[src/rtl/divider.sv]
// divider: iterative radix-2 restoring divider for RV32M DIV/DIVU/REM/REMU.
// Produces one quotient bit per cycle; fixed 32-step latency, no early-out.
module divider (
  input  logic        i_clk,
  input  logic        i_rst_n,
  input  logic        i_valid,
  input  logic [1:0]  i_op,
  input  logic [31:0] i_op1,
  input  logic [31:0] i_op2,
  input  logic        i_flush,
  output logic        o_ready,
  output logic        o_valid,
  output logic [31:0] o_result
);

  localparam int unsigned W  = 32;
  localparam int unsigned CW = 5;
  localparam logic [CW-1:0] LAST_CNT = CW'(W - 1);

  typedef enum logic [1:0] {
    S_IDLE = 2'd0,
    S_BUSY = 2'd1,
    S_DONE = 2'd2
  } state_t;

  state_t        r_state;
  state_t        w_state_nxt;
  logic          r_ready;
  logic          r_valid;
  logic [CW-1:0] r_cnt;
  logic [W:0]    r_rem;
  logic [W-1:0]  r_dvd;
  logic [W-1:0]  r_dvs;
  logic [W-1:0]  r_op1_orig;
  logic [1:0]    r_op;
  logic          r_sa;
  logic          r_sb;
  logic          r_dz;
  logic [W-1:0]  r_result;

  logic          w_accept;
  logic          w_last;
  logic          w_signed;
  logic [W-1:0]  w_abs1;
  logic [W-1:0]  w_abs2;
  logic [W:0]    w_rem_sh;
  logic          w_ge;
  logic [W:0]    w_rem_nxt;
  logic [W-1:0]  w_quo_nxt;
  logic [W-1:0]  w_quo_fix;
  logic [W-1:0]  w_rem_fix;
  logic [W-1:0]  w_res;

  assign o_ready  = r_ready;
  assign o_valid  = r_valid;
  assign o_result = r_result;

  assign w_accept = (r_state == S_IDLE) && i_valid && !i_flush;
  assign w_last   = (r_state == S_BUSY) && (r_cnt == LAST_CNT) && !i_flush;

  // Operand conditioning at accept: signed ops divide magnitudes
  assign w_signed = !i_op[0];
  assign w_abs1   = (w_signed && i_op1[W-1]) ? (~i_op1 + W'(1)) : i_op1;
  assign w_abs2   = (w_signed && i_op2[W-1]) ? (~i_op2 + W'(1)) : i_op2;

  // One restoring step; R is one bit wider so the compare cannot overflow
  assign w_rem_sh  = {r_rem[W-1:0], r_dvd[W-1]};
  assign w_ge      = (w_rem_sh >= {1'b0, r_dvs});
  assign w_rem_nxt = w_ge ? (w_rem_sh - {1'b0, r_dvs}) : w_rem_sh;
  assign w_quo_nxt = {r_dvd[W-2:0], w_ge};

  // Sign fix-up and divide-by-zero selection of the final result
  assign w_quo_fix = (r_sa ^ r_sb) ? (~w_quo_nxt + W'(1)) : w_quo_nxt;
  assign w_rem_fix = r_sa ? (~w_rem_nxt[W-1:0] + W'(1)) : w_rem_nxt[W-1:0];
  always_comb begin
    w_res = '0;
    if (r_dz) w_res = r_op[1] ? r_op1_orig : '1;
    else      w_res = r_op[1] ? w_rem_fix : w_quo_fix;
  end

  // State register plus registered handshake flags
  always_ff @(posedge i_clk or negedge i_rst_n) begin
    if (!i_rst_n) begin
      r_state <= S_IDLE;
      r_ready <= 1'b1;
      r_valid <= 1'b0;
    end else begin
      r_state <= w_state_nxt;
      r_ready <= (w_state_nxt == S_IDLE);
      r_valid <= (w_state_nxt == S_DONE);
    end
  end

  // Next-state logic; flush returns to IDLE from any state
  always_comb begin
    w_state_nxt = r_state;
    case (r_state)
      S_IDLE: if (w_accept) w_state_nxt = S_BUSY;
      S_BUSY: begin
        if (i_flush)                 w_state_nxt = S_IDLE;
        else if (r_cnt == LAST_CNT)  w_state_nxt = S_DONE;
      end
      S_DONE:  w_state_nxt = S_IDLE;
      default: w_state_nxt = S_IDLE;
    endcase
  end

  // Datapath: latch operands on accept, iterate in BUSY, write result on step 32
  always_ff @(posedge i_clk or negedge i_rst_n) begin
    if (!i_rst_n) begin
      r_cnt      <= '0;
      r_rem      <= '0;
      r_dvd      <= '0;
      r_dvs      <= '0;
      r_op1_orig <= '0;
      r_op       <= '0;
      r_sa       <= 1'b0;
      r_sb       <= 1'b0;
      r_dz       <= 1'b0;
      r_result   <= '0;
    end else if (w_accept) begin
      r_cnt      <= '0;
      r_rem      <= '0;
      r_dvd      <= w_abs1;
      r_dvs      <= w_abs2;
      r_op1_orig <= i_op1;
      r_op       <= i_op;
      r_sa       <= w_signed && i_op1[W-1];
      r_sb       <= w_signed && i_op2[W-1];
      r_dz       <= (i_op2 == '0);
    end else if (r_state == S_BUSY && !i_flush) begin
      r_cnt <= r_cnt + CW'(1);
      r_rem <= w_rem_nxt;
      r_dvd <= w_quo_nxt;
      if (w_last) r_result <= w_res;
    end
  end

endmodule

[config.mk]
export PLATFORM = ihp-sg13g2
export DESIGN_NAME = divider
export DESIGN_NICKNAME = d
export VERILOG_FILES = /design/src/rtl/divider.sv
export SDC_FILE = /design/constraint.sdc
export NUM_CORES = 1
export LEC_CHECK = 0
export BUFFER_PORTS_ARGS = -buffer_cell sg13g2_buf_2
export CORE_MARGIN = 20
export CORE_UTILIZATION = 45
export DETAILED_ROUTE_END_ITERATION = 12
export MAX_ROUTING_LAYER = Metal4
export SLEW_MARGIN = 5
export SYNTH_ARGS = -nofsm -noshare
export SYNTH_HDL_FRONTEND = slang
export SYNTH_SLANG_ARGS = --single-unit
export TNS_END_PERCENT = 50
[constraint.sdc]
create_clock -name i_clk -period 5 [get_ports i_clk]
set_input_delay 0.25 -clock i_clk [delete_from_list [all_inputs] [get_ports i_clk]]
set_output_delay 0.25 -clock i_clk [all_outputs]
set_load 0.005 [all_outputs]
==> results of run 1 <==
cell usage in the layout, fill, tap and decap left out, types with 18 or more instances in the layout:
cell type	instances
sg13g2_a21o_1	34
sg13g2_a21oi_1	98
sg13g2_a221oi_1	57
sg13g2_a22oi_1	18
sg13g2_and2_1	20
sg13g2_buf_1	138
sg13g2_buf_2	103
sg13g2_buf_8	33
sg13g2_dfrbpq_1	172
sg13g2_inv_1	88
sg13g2_mux2_1	48
sg13g2_nand2_1	183
sg13g2_nand2b_1	49
sg13g2_nand3_1	30
sg13g2_nand4_1	23
sg13g2_nor2_1	151
sg13g2_nor2b_1	34
sg13g2_nor3_1	42
sg13g2_o21ai_1	193
sg13g2_xnor2_1	134
sg13g2_xor2_1	54
worst paths after layout:
kind / startpoint / end / slack (ps)
worst max-delay path: r_rem[11] / o_result[29] / 1080
min in group asynchronous: i_rst_n / r_op1_orig[24] / 60
worst min register to register: o_result[15] / o_result[15] / 290
max in group asynchronous: i_rst_n / r_rem[0] / 3400
worst max register to register: r_rem[11] / o_result[29] / 1080
worst min-delay path: i_op[1] / r_op[1] / 40
worst register-to-register path: stages (launching register included):
cell	delay, ps
sg13g2_dfrbpq_1	210
sg13g2_buf_1	140
sg13g2_nor2b_1	190
sg13g2_or4_1	180
sg13g2_nor3_1	70
sg13g2_a22oi_1	320
sg13g2_nand2_2	130
sg13g2_a221oi_1	460
sg13g2_buf_1	220
sg13g2_nand3b_1	100
sg13g2_a22oi_1	80
sg13g2_a221oi_1	220
sg13g2_nand4_1	340
sg13g2_nor3_2	310
sg13g2_nand4_1	360
sg13g2_nor2_1	130
sg13g2_mux2_1	190
sg13g2_o21ai_1	90
sg13g2_o21ai_1	50
area by class of cell:
cell class | instances | area [µm²]
clock buffers | 49 | 1504
clock inverters | 12 | 65.32
fillers | 3264 | 28400
inverters | 78 | 428.2
multi-input cells | 1276 | 13360
flip-flops and latches | 172 | 8426
repair buffers | 241 | 1936
registers in the layout, indices dropped and copies added, names as in the netlist, 2 cells and up:
name,cells
r_dvd,32
r_cnt,5
r_rem,32
r_dvs,32
r_op1_orig,32
r_state,2
o_result,32
routing by layer:
metal   global-route usage [%]  vias up  routed length (µm)
Metal1                       -     6135                   -
Metal2                   21.53     5608               26520
Metal3                   14.53      260               23640
Metal4                       0        0                1514
Metal5                       -        -                   0
cell families (layout without fill, tap and decap cells):
logic type,after synthesis,in the layout
buffers and inverters,319,380
flip-flops,172,172
AND/OR/NAND/NOR,638,638
multiplexers,48,48
XOR/XNOR,188,188
AO/OA/AOI/OAI,402,402
metrics by stage:
stage | util [%] | instances
6_report | 47.52 | 1828
2_1_floorplan | - | 1767
3_5_place_dp | 44.62 | 1767
3_3_place_gp | 44.62 | 1767
4_1_cts | 47.52 | 1828
5_1_grt | 47.52 | 1828
power groups by stage:
stage	clock, µW	combinational [µW]	sequential [µW]
after floorplan	0	2200	2250
after global placement	0	2340	2410
after detailed placement	0	2370	2410
after CTS	1450	2380	2400
after global routing	1510	2670	2420
final	1440	2400	2400
==> metrics.md, run 1 <==
| Metric | Value |
|---|---|
| Iter 0 DRT Violations | `701` |
| Library cell with the highest instance count after synthesis | `sg13g2_o21ai_1` |
| Category of the worst setup path launch point | `register` |
| Average vias per placed instance | `6.566` |
| Worst Slack Setup Final | `1078 ps` |
| Path length in cells of the critical path | `18` |
| Placed inst area | `24,150 µm²` |
| Hold Path Depth | `3` |
| Top cells by count, synth | `193 x sg13g2_o21ai_1, 183 x sg13g2_nand2_1, 172 x sg13g2_dfrbpq_1, 151 x sg13g2_nor2_1, 144 x sg13g2_buf_1` |
| Post-Route Hold Slack | `35.77 ps` |
| Fraction of layout cells with a size suffix above 1 | `9.902%` |
| Maximum clock frequency | `255.0 MHz` |
| Number of H-tree levels | `5` |
| CTS tree | `done` |
| Detailed-routing iteration count for the pre-antenna-repair pass | `5` |
| Clock-pin transition on the worst setup and hold timing paths | `30 ps` |
| Avg WL per Cell | `28.26 µm` |
| Leading register cell type out of synthesis | `sg13g2_dfrbpq_1` |
| Number of clock sinks | `172` |
| Insertion delay of the later-clocked pin in the worst-skew pair | `380 ps` |
| Critical path's top delay family | `simple AND/OR/NAND/NOR gates` |
| Worst EP arrival | `4170 ps` |
| Overall global routing resource usage | `12.23%` |
| Average size of a mapped cell | `14.06 µm²` |
| Number of vias after detailed routing | `12,000` |
| Violated checks | `max-fanout violations` |
| Row count | `61` |
| Switching Fraction | `34.50%` |
| Maximum net fanout on the critical path | `8` |
| Ordered list of cells on the worst path | `buf_1 > nor2b_1 > or4_1 > nor3_1 > a22oi_1 > nand2_2 > a221oi_1 > buf_1 > nand3b_1 > a22oi_1 > a221oi_1 > nand4_1 > nor3_2 > nand4_1 > nor2_1 > mux2_1 > o21ai_1 > o21ai_1` |
| Number of warnings reported in the yosys synthesis log | `1` |
| Buffer cell driving the clock tree root | `sg13g2_buf_8` |
| Number of cells on the worst reg-to-reg path | `18` |
| Final setup violation count | `0` |
| Total congestion overflow after global routing | `0` |
| Half-perimeter wire length after detailed placement | `41.24 mm` |
| Worst path buffer plus inverter count | `2` |
| Remaining routing DRC violations | `0` |
| Post-route clock period utilization | `78.43%` |
| Worst rel slew slack | `63.04%` |
| Status | `complete, but fails checks` |
| Overall routed net length | `51.67 mm` |
| Total Die Area | `75,590 µm²` |
| Mapped Cells | `1,767` |
| Area share of and/or/nand/nor cells after synthesis | `22.70%` |
| Yosys reg bits | `172` |
| Height of the die | `274.9 µm` |
| RSZ-0062 raised after global routing | `false` |
| Ports placed on the boundary | `104` |
| Number of setup buffers added after CTS | `0` |
| Via count of the first global-routing pass | `12,170` |
| Global-route wire length before repair | `80.32 mm` |
| Well tap count | `0` |
| Required @ worst endpoint | `5250 ps` |
| Floorplan core area | `54,120 µm²` |
| Total Negative Setup Slacks | `0 ps` |
| Switching pwr | `2155 µW` |
| Crit path max-delay cell type | `sg13g2_a221oi_1` |
| Worst min path class | `in -> reg` |
| Cell taking the most area after synthesis | `sg13g2_dfrbpq_1` |
| Peak supply drop | `15,010 µV` |
| Clock skew after layout | `11.85 ps` |
| Actual transition at the worst max-transition pin | `926.6 ps` |
| Final max-slew violation count | `0` |
| Pleak | `1.901 µW` |
| Antenna diode instance count | `0` |
| Internal power contribution | `4089 µW` |
| Area share of the leading cell type in the synthesized netlist | `33.93%` |
| Critical path capture point type | `register` |
| Die X-Extent | `274.9 µm` |
| Cell Area, Synth | `24,840 µm²` |
| Hold violation total from the final report | `0` |
| WS Path Type | `reg -> reg` |
| Dominant combinational cell family by area after synthesis | `simple AND/OR/NAND/NOR gates` |
| Pins over their fanout limit | `1` |
| Portion of total power attributed to combinational logic | `38.5%` |
| Clock period minus final worst setup slack | `3922 ps` |
| Largest net degree at the start of global routing | `17` |
| Weighted congestion reported at the end of routability-driven placement | `0.6344` |
| Portion of netlist area occupied by mux cells | `3.507%` |
| Number of buffers added to fix hold violations after cts | `0` |
| Max Cap Viol | `0` |
| Largest stage delay on the critical path | `460 ps` |
| Synthesis-to-layout area growth | `3.557%` |
| Proportion of synthesized chip area in sequential cells | `33.93%` |
| Net count reported at finish | `1,888` |
| Number of buffers created by CTS | `49` |
| Compound-cell area share of the yosys netlist | `16.60%` |
| Cts repair resizes | `0` |
| DRT antenna net count | `0` |
| Post-Synthesis Net Count | `1,837` |
| Pwr/cell area | `242.8 nW/µm²` |
| Antenna violations before repair | `0` |
| Parity-gate share of the synthesized area counting xor and xnor cells | `10.99%` |
| I/O Buffers | `103` |
| Yosys cell types | `39` |
| Final Total Pwr | `6246 µW` |
| Post-route design area | `25,720 µm²` |
| Relative contribution of the clock network to total power | `23.1%` |
| Pre-CTS WS | `1117 ps` |
| Most area-consuming cells after synthesis | `sg13g2_dfrbpq_1 34%, sg13g2_xnor2_1 7.8%, sg13g2_o21ai_1 7.0%, sg13g2_nand2_1 5.3%, sg13g2_nor2_1 4.4%` |
| Initial core utilization | `45.89%` |
| Bufs on Longest Clock Path | `3` |
| Sequential share of power | `38.4%` |
Note: power is estimated with default switching activity, not from simulation.
==> run 2, diff against run 1 <==
Settings changed: ABC_AREA set to 1, PLACE_DENSITY set to 0.66.
Clock period 5 ns to 3.6 ns, I/O delays scaled along.
==> run 2 against run 1 <==
  * The run ends with max-fanout violations, negative setup slack unresolved
  * Largest power group is now combinational logic
  * Critical endpoint is now o_result[23]
  * First-iteration DRC count rose by 16%
  * Final cell count rose by 24%
  * Clock skew is 3.8 ps lower
  * Sequential cell count unchanged
  * Design area rose by 5.8%
  * Critical path depth increased by 33
  * Power is 43% higher
  * Largest cell class unchanged
  * Non-clock buffer count increased by 353
  * Maximum frequency decreased by 10%
==> metrics.md, run 2 <==
| Metric | Value |
|---|---|
| Clock skew after layout | `8.058 ps (-3.795 ps)` |
| Net count reported at finish | `2,326 (+23%)` |
| Iter 0 DRT Violations | `816 (+16%)` |
| Routing usage on Metal2 | `28.73% (+7.2 points)` |
| Pleak | `1.329 µW (-30%)` |
| Via count of the first global-routing pass | `13,110 (+7.7%)` |
| Final setup violation count | `29 (+29)` |
| Height of the die | `257.6 µm (-6.3%)` |
| Most common cell after layout, fill and taps aside | `sg13g2_buf_1` |
| Weighted congestion reported at the end of routability-driven placement | `0.6044 (-4.7%)` |
| Library cell with the highest instance count after synthesis | `sg13g2_nand2_1` |
| Category of the worst setup path launch point | `register` |
| Ports placed on the boundary | `104 (unchanged)` |
| Worst rel slew slack | `77.44% (+14 points)` |
| Yosys reg bits | `172 (unchanged)` |
| Most frequent cell on the critical path | `sg13g2_nand2_2` |
| Buffer cell driving the clock tree root | `sg13g2_buf_8` |
| Peak supply drop | `8027 µV (-47%)` |
| WS Path Type | `reg -> reg` |
| Remaining routing DRC violations | `0 (unchanged)` |
| Total congestion overflow after global routing | `0 (unchanged)` |
| Proportion of synthesized chip area in sequential cells | `39.54% (+5.6 points)` |
| Insertion delay of the later-clocked pin in the worst-skew pair | `380 ps (about the same)` |
| Max Cap Viol | `0 (unchanged)` |
| Number of clock sinks | `172 (unchanged)` |
| Most area-consuming cells after synthesis | `sg13g2_dfrbpq_1 40%, sg13g2_nand2_1 9.6%, sg13g2_o21ai_1 8.4%, sg13g2_nand3_1 6.5%, sg13g2_a21oi_1 6.0%` |
| Cell taking the most area after synthesis | `sg13g2_dfrbpq_1` |
| Global-route wire length before repair | `85.90 mm (+6.9%)` |
| Half-perimeter wire length after detailed placement | `38.28 mm (-7.2%)` |
| Grt peak-use layer | `Metal2` |
| Critical path's top delay family | `simple AND/OR/NAND/NOR gates` |
| Clock-pin transition on the worst setup and hold timing paths | `30 ps (about the same)` |
| Number of vias after detailed routing | `13,570 (+13%)` |
| Maximum clock frequency | `228.8 MHz (-10%)` |
| Metal3 demand-to-capacity share in global routing | `15.19% (+0.67 points)` |
| Pwr/cell area | `327.8 nW/µm² (+35%)` |
| Number of H-tree levels | `5 (unchanged)` |
| Floorplan core area | `46,030 µm² (-15%)` |
| Commonest non-fill, non-tap cells in the layout | `434 x sg13g2_buf_1, 272 x sg13g2_nand2_1, 210 x sg13g2_inv_1` |
| Die X-Extent | `257.6 µm (-6.3%)` |
| Total Negative Setup Slacks | `-16,020 ps (-16,020 ps)` |
| Number of buffers created by CTS | `49 (unchanged)` |
| CTS tree | `done` |
| Worst path buffer plus inverter count | `5 (+3)` |
| Bufs on Longest Clock Path | `3 (unchanged)` |
| Cell Area, Synth | `21,310 µm² (-14%)` |
| Crit path max-delay cell type | `sg13g2_dfrbpq_2` |
| Overall routed net length | `55.10 mm (+6.6%)` |
| Top cells by count, synth | `282 x sg13g2_nand2_1, 203 x sg13g2_inv_1, 197 x sg13g2_o21ai_1, 174 x sg13g2_nor2_1, 172 x sg13g2_dfrbpq_1` |
| Initial core utilization | `46.30% (+0.41 points)` |
| Area share of the leading cell type in the synthesized netlist | `39.54% (+5.6 points)` |
| Average size of a mapped cell | `12.61 µm² (-10%)` |
| Maximum net fanout on the critical path | `8 (unchanged)` |
| Overall global routing resource usage | `15.14% (+2.9 points)` |
| Post-route clock period utilization | `121.4% (+43 points)` |
| Mapped Cells | `1,690 (-4.4%)` |
| Filler cells | `2,578 (-21%)` |
| Status | `complete, but fails checks` |
| Worst Slack Setup Final | `-770.6 ps (-1849 ps)` |
| Worst min path class | `in -> reg` |
| Largest stage delay on the critical path | `190 ps (-270 ps)` |
| Clock period minus final worst setup slack | `4371 ps (+448.9 ps)` |
| Yosys cell types | `32 (-18%)` |
| Fraction of layout cells with a size suffix above 1 | `12.14% (+2.2 points)` |
| Hold violation total from the final report | `0 (unchanged)` |
| Number of warnings reported in the yosys synthesis log | `1 (unchanged)` |
| Total Die Area | `66,370 µm² (-12%)` |
| Well tap count | `0 (unchanged)` |
| Post-route design area | `27,210 µm² (+5.8%)` |
| Worst EP arrival | `4630 ps (+460 ps)` |
| Largest net degree at the start of global routing | `17 (unchanged)` |
| Metal4 Track Usage GR | `1.491% (+1.5 points)` |
| DRT antenna net count | `0 (unchanged)` |
| Average vias per placed instance | `5.989 (-8.8%)` |
| Antenna violations before repair | `0 (unchanged)` |
| Antenna diode instance count | `0 (unchanged)` |
| Placed inst area | `23,490 µm² (-2.7%)` |
| Post-Synthesis Net Count | `1,760 (-4.2%)` |
| Actual transition at the worst max-transition pin | `565.6 ps (-361.1 ps)` |
| I/O Buffers | `103 (unchanged)` |
| Leading register cell type out of synthesis | `sg13g2_dfrbpq_1` |
| Violated checks | `max-fanout violations, negative setup slack` |
| Row count | `56 (-8.2%)` |
| Detailed-routing iteration count for the pre-antenna-repair pass | `7 (+2)` |
| Synthesis-to-layout area growth | `27.66%` |
| Final max-slew violation count | `0 (unchanged)` |
| Pins over their fanout limit | `1 (unchanged)` |
| Avg WL per Cell | `24.32 µm (-14%)` |
| Required @ worst endpoint | `3860 ps (-1390 ps)` |
| Critical path capture point type | `register` |
| RSZ-0062 raised after global routing | `true` |
## run 2: routing by layer
metal / vias to the layer above / wire length [µm]
Metal4: 0 / 4715
Metal3: 695 / 21580
Metal5: - / 0
Metal1: 6762 / -
Metal2: 6115 / 28810
## run 2: final timing paths
path	startpoint	end	slack, ps	cells after the start
min in group asynchronous	i_rst_n	r_dvd[21]	80	1
hold reg to reg	r_op1_orig[30]	r_op1_orig[30]	290	2
hold / removal	i_op1[3]	r_op1_orig[3]	20	3
setup / recovery	r_dvs[0]	o_result[23]	-770	51
max in group asynchronous	i_rst_n	o_result[7]	2420	5
setup reg to reg	r_dvs[0]	o_result[23]	-770	51
## run 2: layout make-up
class / count / area (µm²) / share of cell area [%]
clock inverters: 12 / 65.32 / 0.2401
clock buffers: 49 / 1504 / 5.529
multi-input cells: 1231 / 11160 / 41.03
repair buffers: 594 / 4883 / 17.95
flip-flops and latches: 172 / 8430 / 30.98
inverters: 208 / 1161 / 4.268
## run 2: timing repair
| action | in CTS | in global routing |
|---|---|---|
| setup buffers | 215 | 36 |
| hold buffers | 23 | 3 |
| setup endpoints to repair | 17 | 46 |
| gates resized for setup | 11 | 57 |
| pin swaps | 4 | 34 |
| endpoints found under the hold margin | 23 | 3 |
## run 2: stage by stage
step	power (µW)	util [%]	instances	setup WS, ps	hold slack, ps
after floorplan	5111	-	1690	-47.90	263.2
after global placement	6020	51.04	1982	-173.3	279.3
after detailed placement	6082	51.04	1982	-287.2	279.1
after CTS	8454	58.76	2281	-251.9	0.6738
after global routing	9411	59.11	2266	-1043	3.759
final	8918	59.11	2266	-770.6	18.11
## run 2: where the power goes
part           total, µW  internal [µW]  switching (µW)
registers           3200           3020             185
clock network       2010           1330             682
logic               3700           1530            2170
total               8920           5880            3030
## run 2: kinds of logic after synthesis
group           Yosys count  synth area share [%]
simple gates            803                 31.37
compound gates          359                 15.65
buf+inv                 287                 8.743
flops                   172                 39.54
xor+xnor                 69                 4.700
## run 2: worst min-delay path, stage by stage
cell,delay (ps)
sg13g2_buf_2,80
sg13g2_nor2_1,60
sg13g2_a21oi_1,40
==> run 3, diff against run 2 <==
Settings changed: SETUP_SLACK_MARGIN set to 0.15.
==> run 3 against run 2 <==
  * The flow still finishes with violations (max-fanout violations, negative setup slack)
  * Sequential share of layout area is 0.23 points lower
  * Sequential power about the same
  * Wire length down 1.3%
  * Design area is 0.81% higher
  * Register-to-register slack got worse by 110 ps
  * First-iteration DRC count fell by 0.37%
  * Non-clock buffer count up 9
  * Global-route usage shrank 0.71 points
  * Critical path type unchanged
  * Critical endpoint is now o_result[9]
==> metrics.md, run 3 (synthesis gave the netlist of run 2 again) <==
| Metric | Value |
|---|---|
| Antenna violations before repair | `0 (unchanged)` |
| Net count reported at finish | `2,335 (+0.39%)` |
| Final cell count without fillers | `2,276 (+0.44%)` |
| Pwr/cell area | `329.7 nW/µm² (+0.57%)` |
| Max Cap Viol | `0 (unchanged)` |
| CTS tree | `done` |
| Internal power contribution | `6008 µW (+2.1%)` |
| Number of buffers created by CTS | `49 (unchanged)` |
| Clock skew after layout | `9.045 ps (+0.9862 ps)` |
| Fraction of layout cells with a size suffix above 1 | `14.85% (+2.7 points)` |
| Metal3 demand-to-capacity share in global routing | `15.02% (-0.17 points)` |
| Final max-slew violation count | `0 (unchanged)` |
| Relative contribution of the clock network to total power | `22.1% (-0.5 points)` |
| Violated checks | `max-fanout violations, negative setup slack` |
| Initial core utilization | `46.30% (unchanged)` |
| Row count | `56 (unchanged)` |
| Crit path max-delay cell type | `sg13g2_dfrbpq_2` |
| Number of clock sinks | `172 (unchanged)` |
| Half-perimeter wire length after detailed placement | `38.64 mm (+0.95%)` |
| Ports placed on the boundary | `104 (unchanged)` |
| Metal4 Track Usage GR | `0.9324% (-0.56 points)` |
| Most common cell after layout, fill and taps aside | `sg13g2_buf_1` |
| Portion of total power attributed to combinational logic | `42.5% (+1.0 points)` |
| Total Die Area | `66,370 µm² (unchanged)` |
| Global-route wire length before repair | `82.74 mm (-3.7%)` |
| Maximum net fanout on the critical path | `2 (-6)` |
| Overall global routing resource usage | `14.43% (-0.71 points)` |
| Worst setup path start | `r_dvs[1]` |
| WS Path Type | `reg -> reg` |
| Overall routed net length | `54.37 mm (-1.3%)` |
| Pins over their fanout limit | `1 (unchanged)` |
| Antenna diode instance count | `0 (unchanged)` |
| Worst rel slew slack | `84.14% (+6.7 points)` |
| Synthesis-to-layout area growth | `28.69%` |
| Peak supply drop | `9325 µV (+16%)` |
| Commonest non-fill, non-tap cells in the layout | `393 x sg13g2_buf_1, 266 x sg13g2_nand2_1, 210 x sg13g2_inv_1` |
| Worst path buffer plus inverter count | `38 (+33)` |
| Remaining routing DRC violations | `0 (unchanged)` |
| Maximum clock frequency | `223.0 MHz (-2.5%)` |
| Floorplan core area | `46,030 µm² (unchanged)` |
| Height of the die | `257.6 µm (unchanged)` |
| Worst min path class | `in -> reg` |
| Status | `complete, but fails checks` |
| Hold violation total from the final report | `0 (unchanged)` |
| Largest net degree at the start of global routing | `17 (unchanged)` |
| Via count of the first global-routing pass | `12,790 (-2.4%)` |
| Final setup violation count | `31 (+6.9%)` |
| Post-route clock period utilization | `124.6% (+3.2 points)` |
| Required @ worst endpoint | `3840 ps (-20 ps)` |
| Avg WL per Cell | `23.89 µm (-1.8%)` |
| Switching pwr | `3032 µW (about the same)` |
| Category of the worst setup path launch point | `register` |
| Worst EP arrival | `4720 ps (+90 ps)` |
| Worst Slack Setup Final | `-884.4 ps (-113.8 ps)` |
| Iter 0 DRT Violations | `813 (-0.37%)` |
| Die X-Extent | `257.6 µm (unchanged)` |
| Critical hold path startpoint | `i_op2[8]` |
| Number of vias after detailed routing | `13,420 (-1.1%)` |
| Clock-pin transition on the worst setup and hold timing paths | `30 ps (about the same)` |
| Insertion delay of the later-clocked pin in the worst-skew pair | `380 ps (about the same)` |
| Core Util, Final | `59.59% (+0.48 points)` |
| Sequential share of power | `35.4% (-0.5 points)` |
| Routing usage on Metal2 | `27.18% (-1.6 points)` |
| Average vias per placed instance | `5.897 (-1.5%)` |
| Critical path capture point type | `register` |
| Bufs on Longest Clock Path | `3 (unchanged)` |
| Switching Fraction | `33.53% (-0.48 points)` |
| Buffer cell driving the clock tree root | `sg13g2_buf_8` |
| Weighted congestion reported at the end of routability-driven placement | `0.6102 (+0.96%)` |
| Clock period minus final worst setup slack | `4484 ps (+113.8 ps)` |
| I/O Buffers | `103 (unchanged)` |
| Reg-to-Reg Start | `r_dvs[1]` |
| Grt peak-use layer | `Metal2` |
| Most frequent cell on the critical path | `sg13g2_buf_1` |
| Number of H-tree levels | `5 (unchanged)` |
| Well tap count | `0 (unchanged)` |
| Pleak | `1.325 µW (-0.34%)` |
| Detailed-routing iteration count for the pre-antenna-repair pass | `7 (unchanged)` |
| Actual transition at the worst max-transition pin | `397.6 ps (-168.0 ps)` |
| Total congestion overflow after global routing | `0 (unchanged)` |
| RSZ-0062 raised after global routing | `true` |
| Placed Cells | `1,982 (unchanged)` |
| DRT antenna net count | `0 (unchanged)` |
| Critical path's top delay family | `buffers and inverters` |
| Largest stage delay on the critical path | `190 ps (about the same)` |
run 3: per-layer routing:
| metal | share of wire (%) | wire, µm |
|---|---|---|
| Metal4 | 8.2 | 4448 |
| Metal3 | 39 | 21370 |
| Metal5 | 0 | 0 |
| Metal2 | 53 | 28550 |
run 3: final cells by class:
| class | instances | area (µm²) |
|---|---|---|
| flip-flops and latches | 172 | 8433 |
| repair buffers | 603 | 5068 |
| clock buffers | 50 | 1511 |
| fillers | 2562 | 18600 |
| clock inverters | 12 | 65.32 |
| multi-input cells | 1231 | 11190 |
| inverters | 208 | 1161 |
run 3: per-stage QoR:
step / instance area [µm²] / setup WS [ps] / TNS [ps] / power (µW) / hold slack (ps)
2_1_floorplan: 21310 / -47.90 / -163.7 / 5111 / 263.2
3_3_place_gp: 23490 / -198.8 / -1975 / 6019 / 277.8
3_5_place_dp: 23490 / -359.4 / -4577 / 6089 / 279.6
4_1_cts: 26670 / -313.1 / -4881 / 8440 / 0.6575
5_1_grt: 27430 / -1101 / -27060 / 9536 / 2.772
6_report: 27430 / -884.4 / -19500 / 9041 / 25.81
run 3: power by group through the flow:
stage	logic [µW]	registers (µW)	clock network, µW
6_report	3840	3200	2000
5_1_grt	4210	3230	2090
4_1_cts	3240	3200	2000
3_5_place_dp	2870	3220	0
3_3_place_gp	2810	3210	0
2_1_floorplan	1950	3160	0
run 3: worst min-delay path: stages:
cell and delay, ps:
sg13g2_buf_2 60, sg13g2_xnor2_1 80, sg13g2_a21oi_1 50
run 3: worst paths after layout:
check	slack, ps	to	depth (start not counted)
worst min register to register	290	r_op1_orig[1]	2
worst max-delay path	-880	o_result[9]	55
min in group asynchronous	60	r_dvd[24]	1
worst min-delay path	30	r_dvs[8]	3
worst max register to register	-880	o_result[9]	55
max in group asynchronous	2410	r_rem[4]	6
run 3: timing repair:
| item | CTS | global route |
|---|---|---|
| pin swaps | 17 | 40 |
| setup buffers | 171 | 40 |
| hold buffers | 20 | 1 |
| resized for setup | 11 | 120 |
| endpoints found under the hold margin | 20 | 1 |
| endpoints found under the setup margin | 23 | 52 |
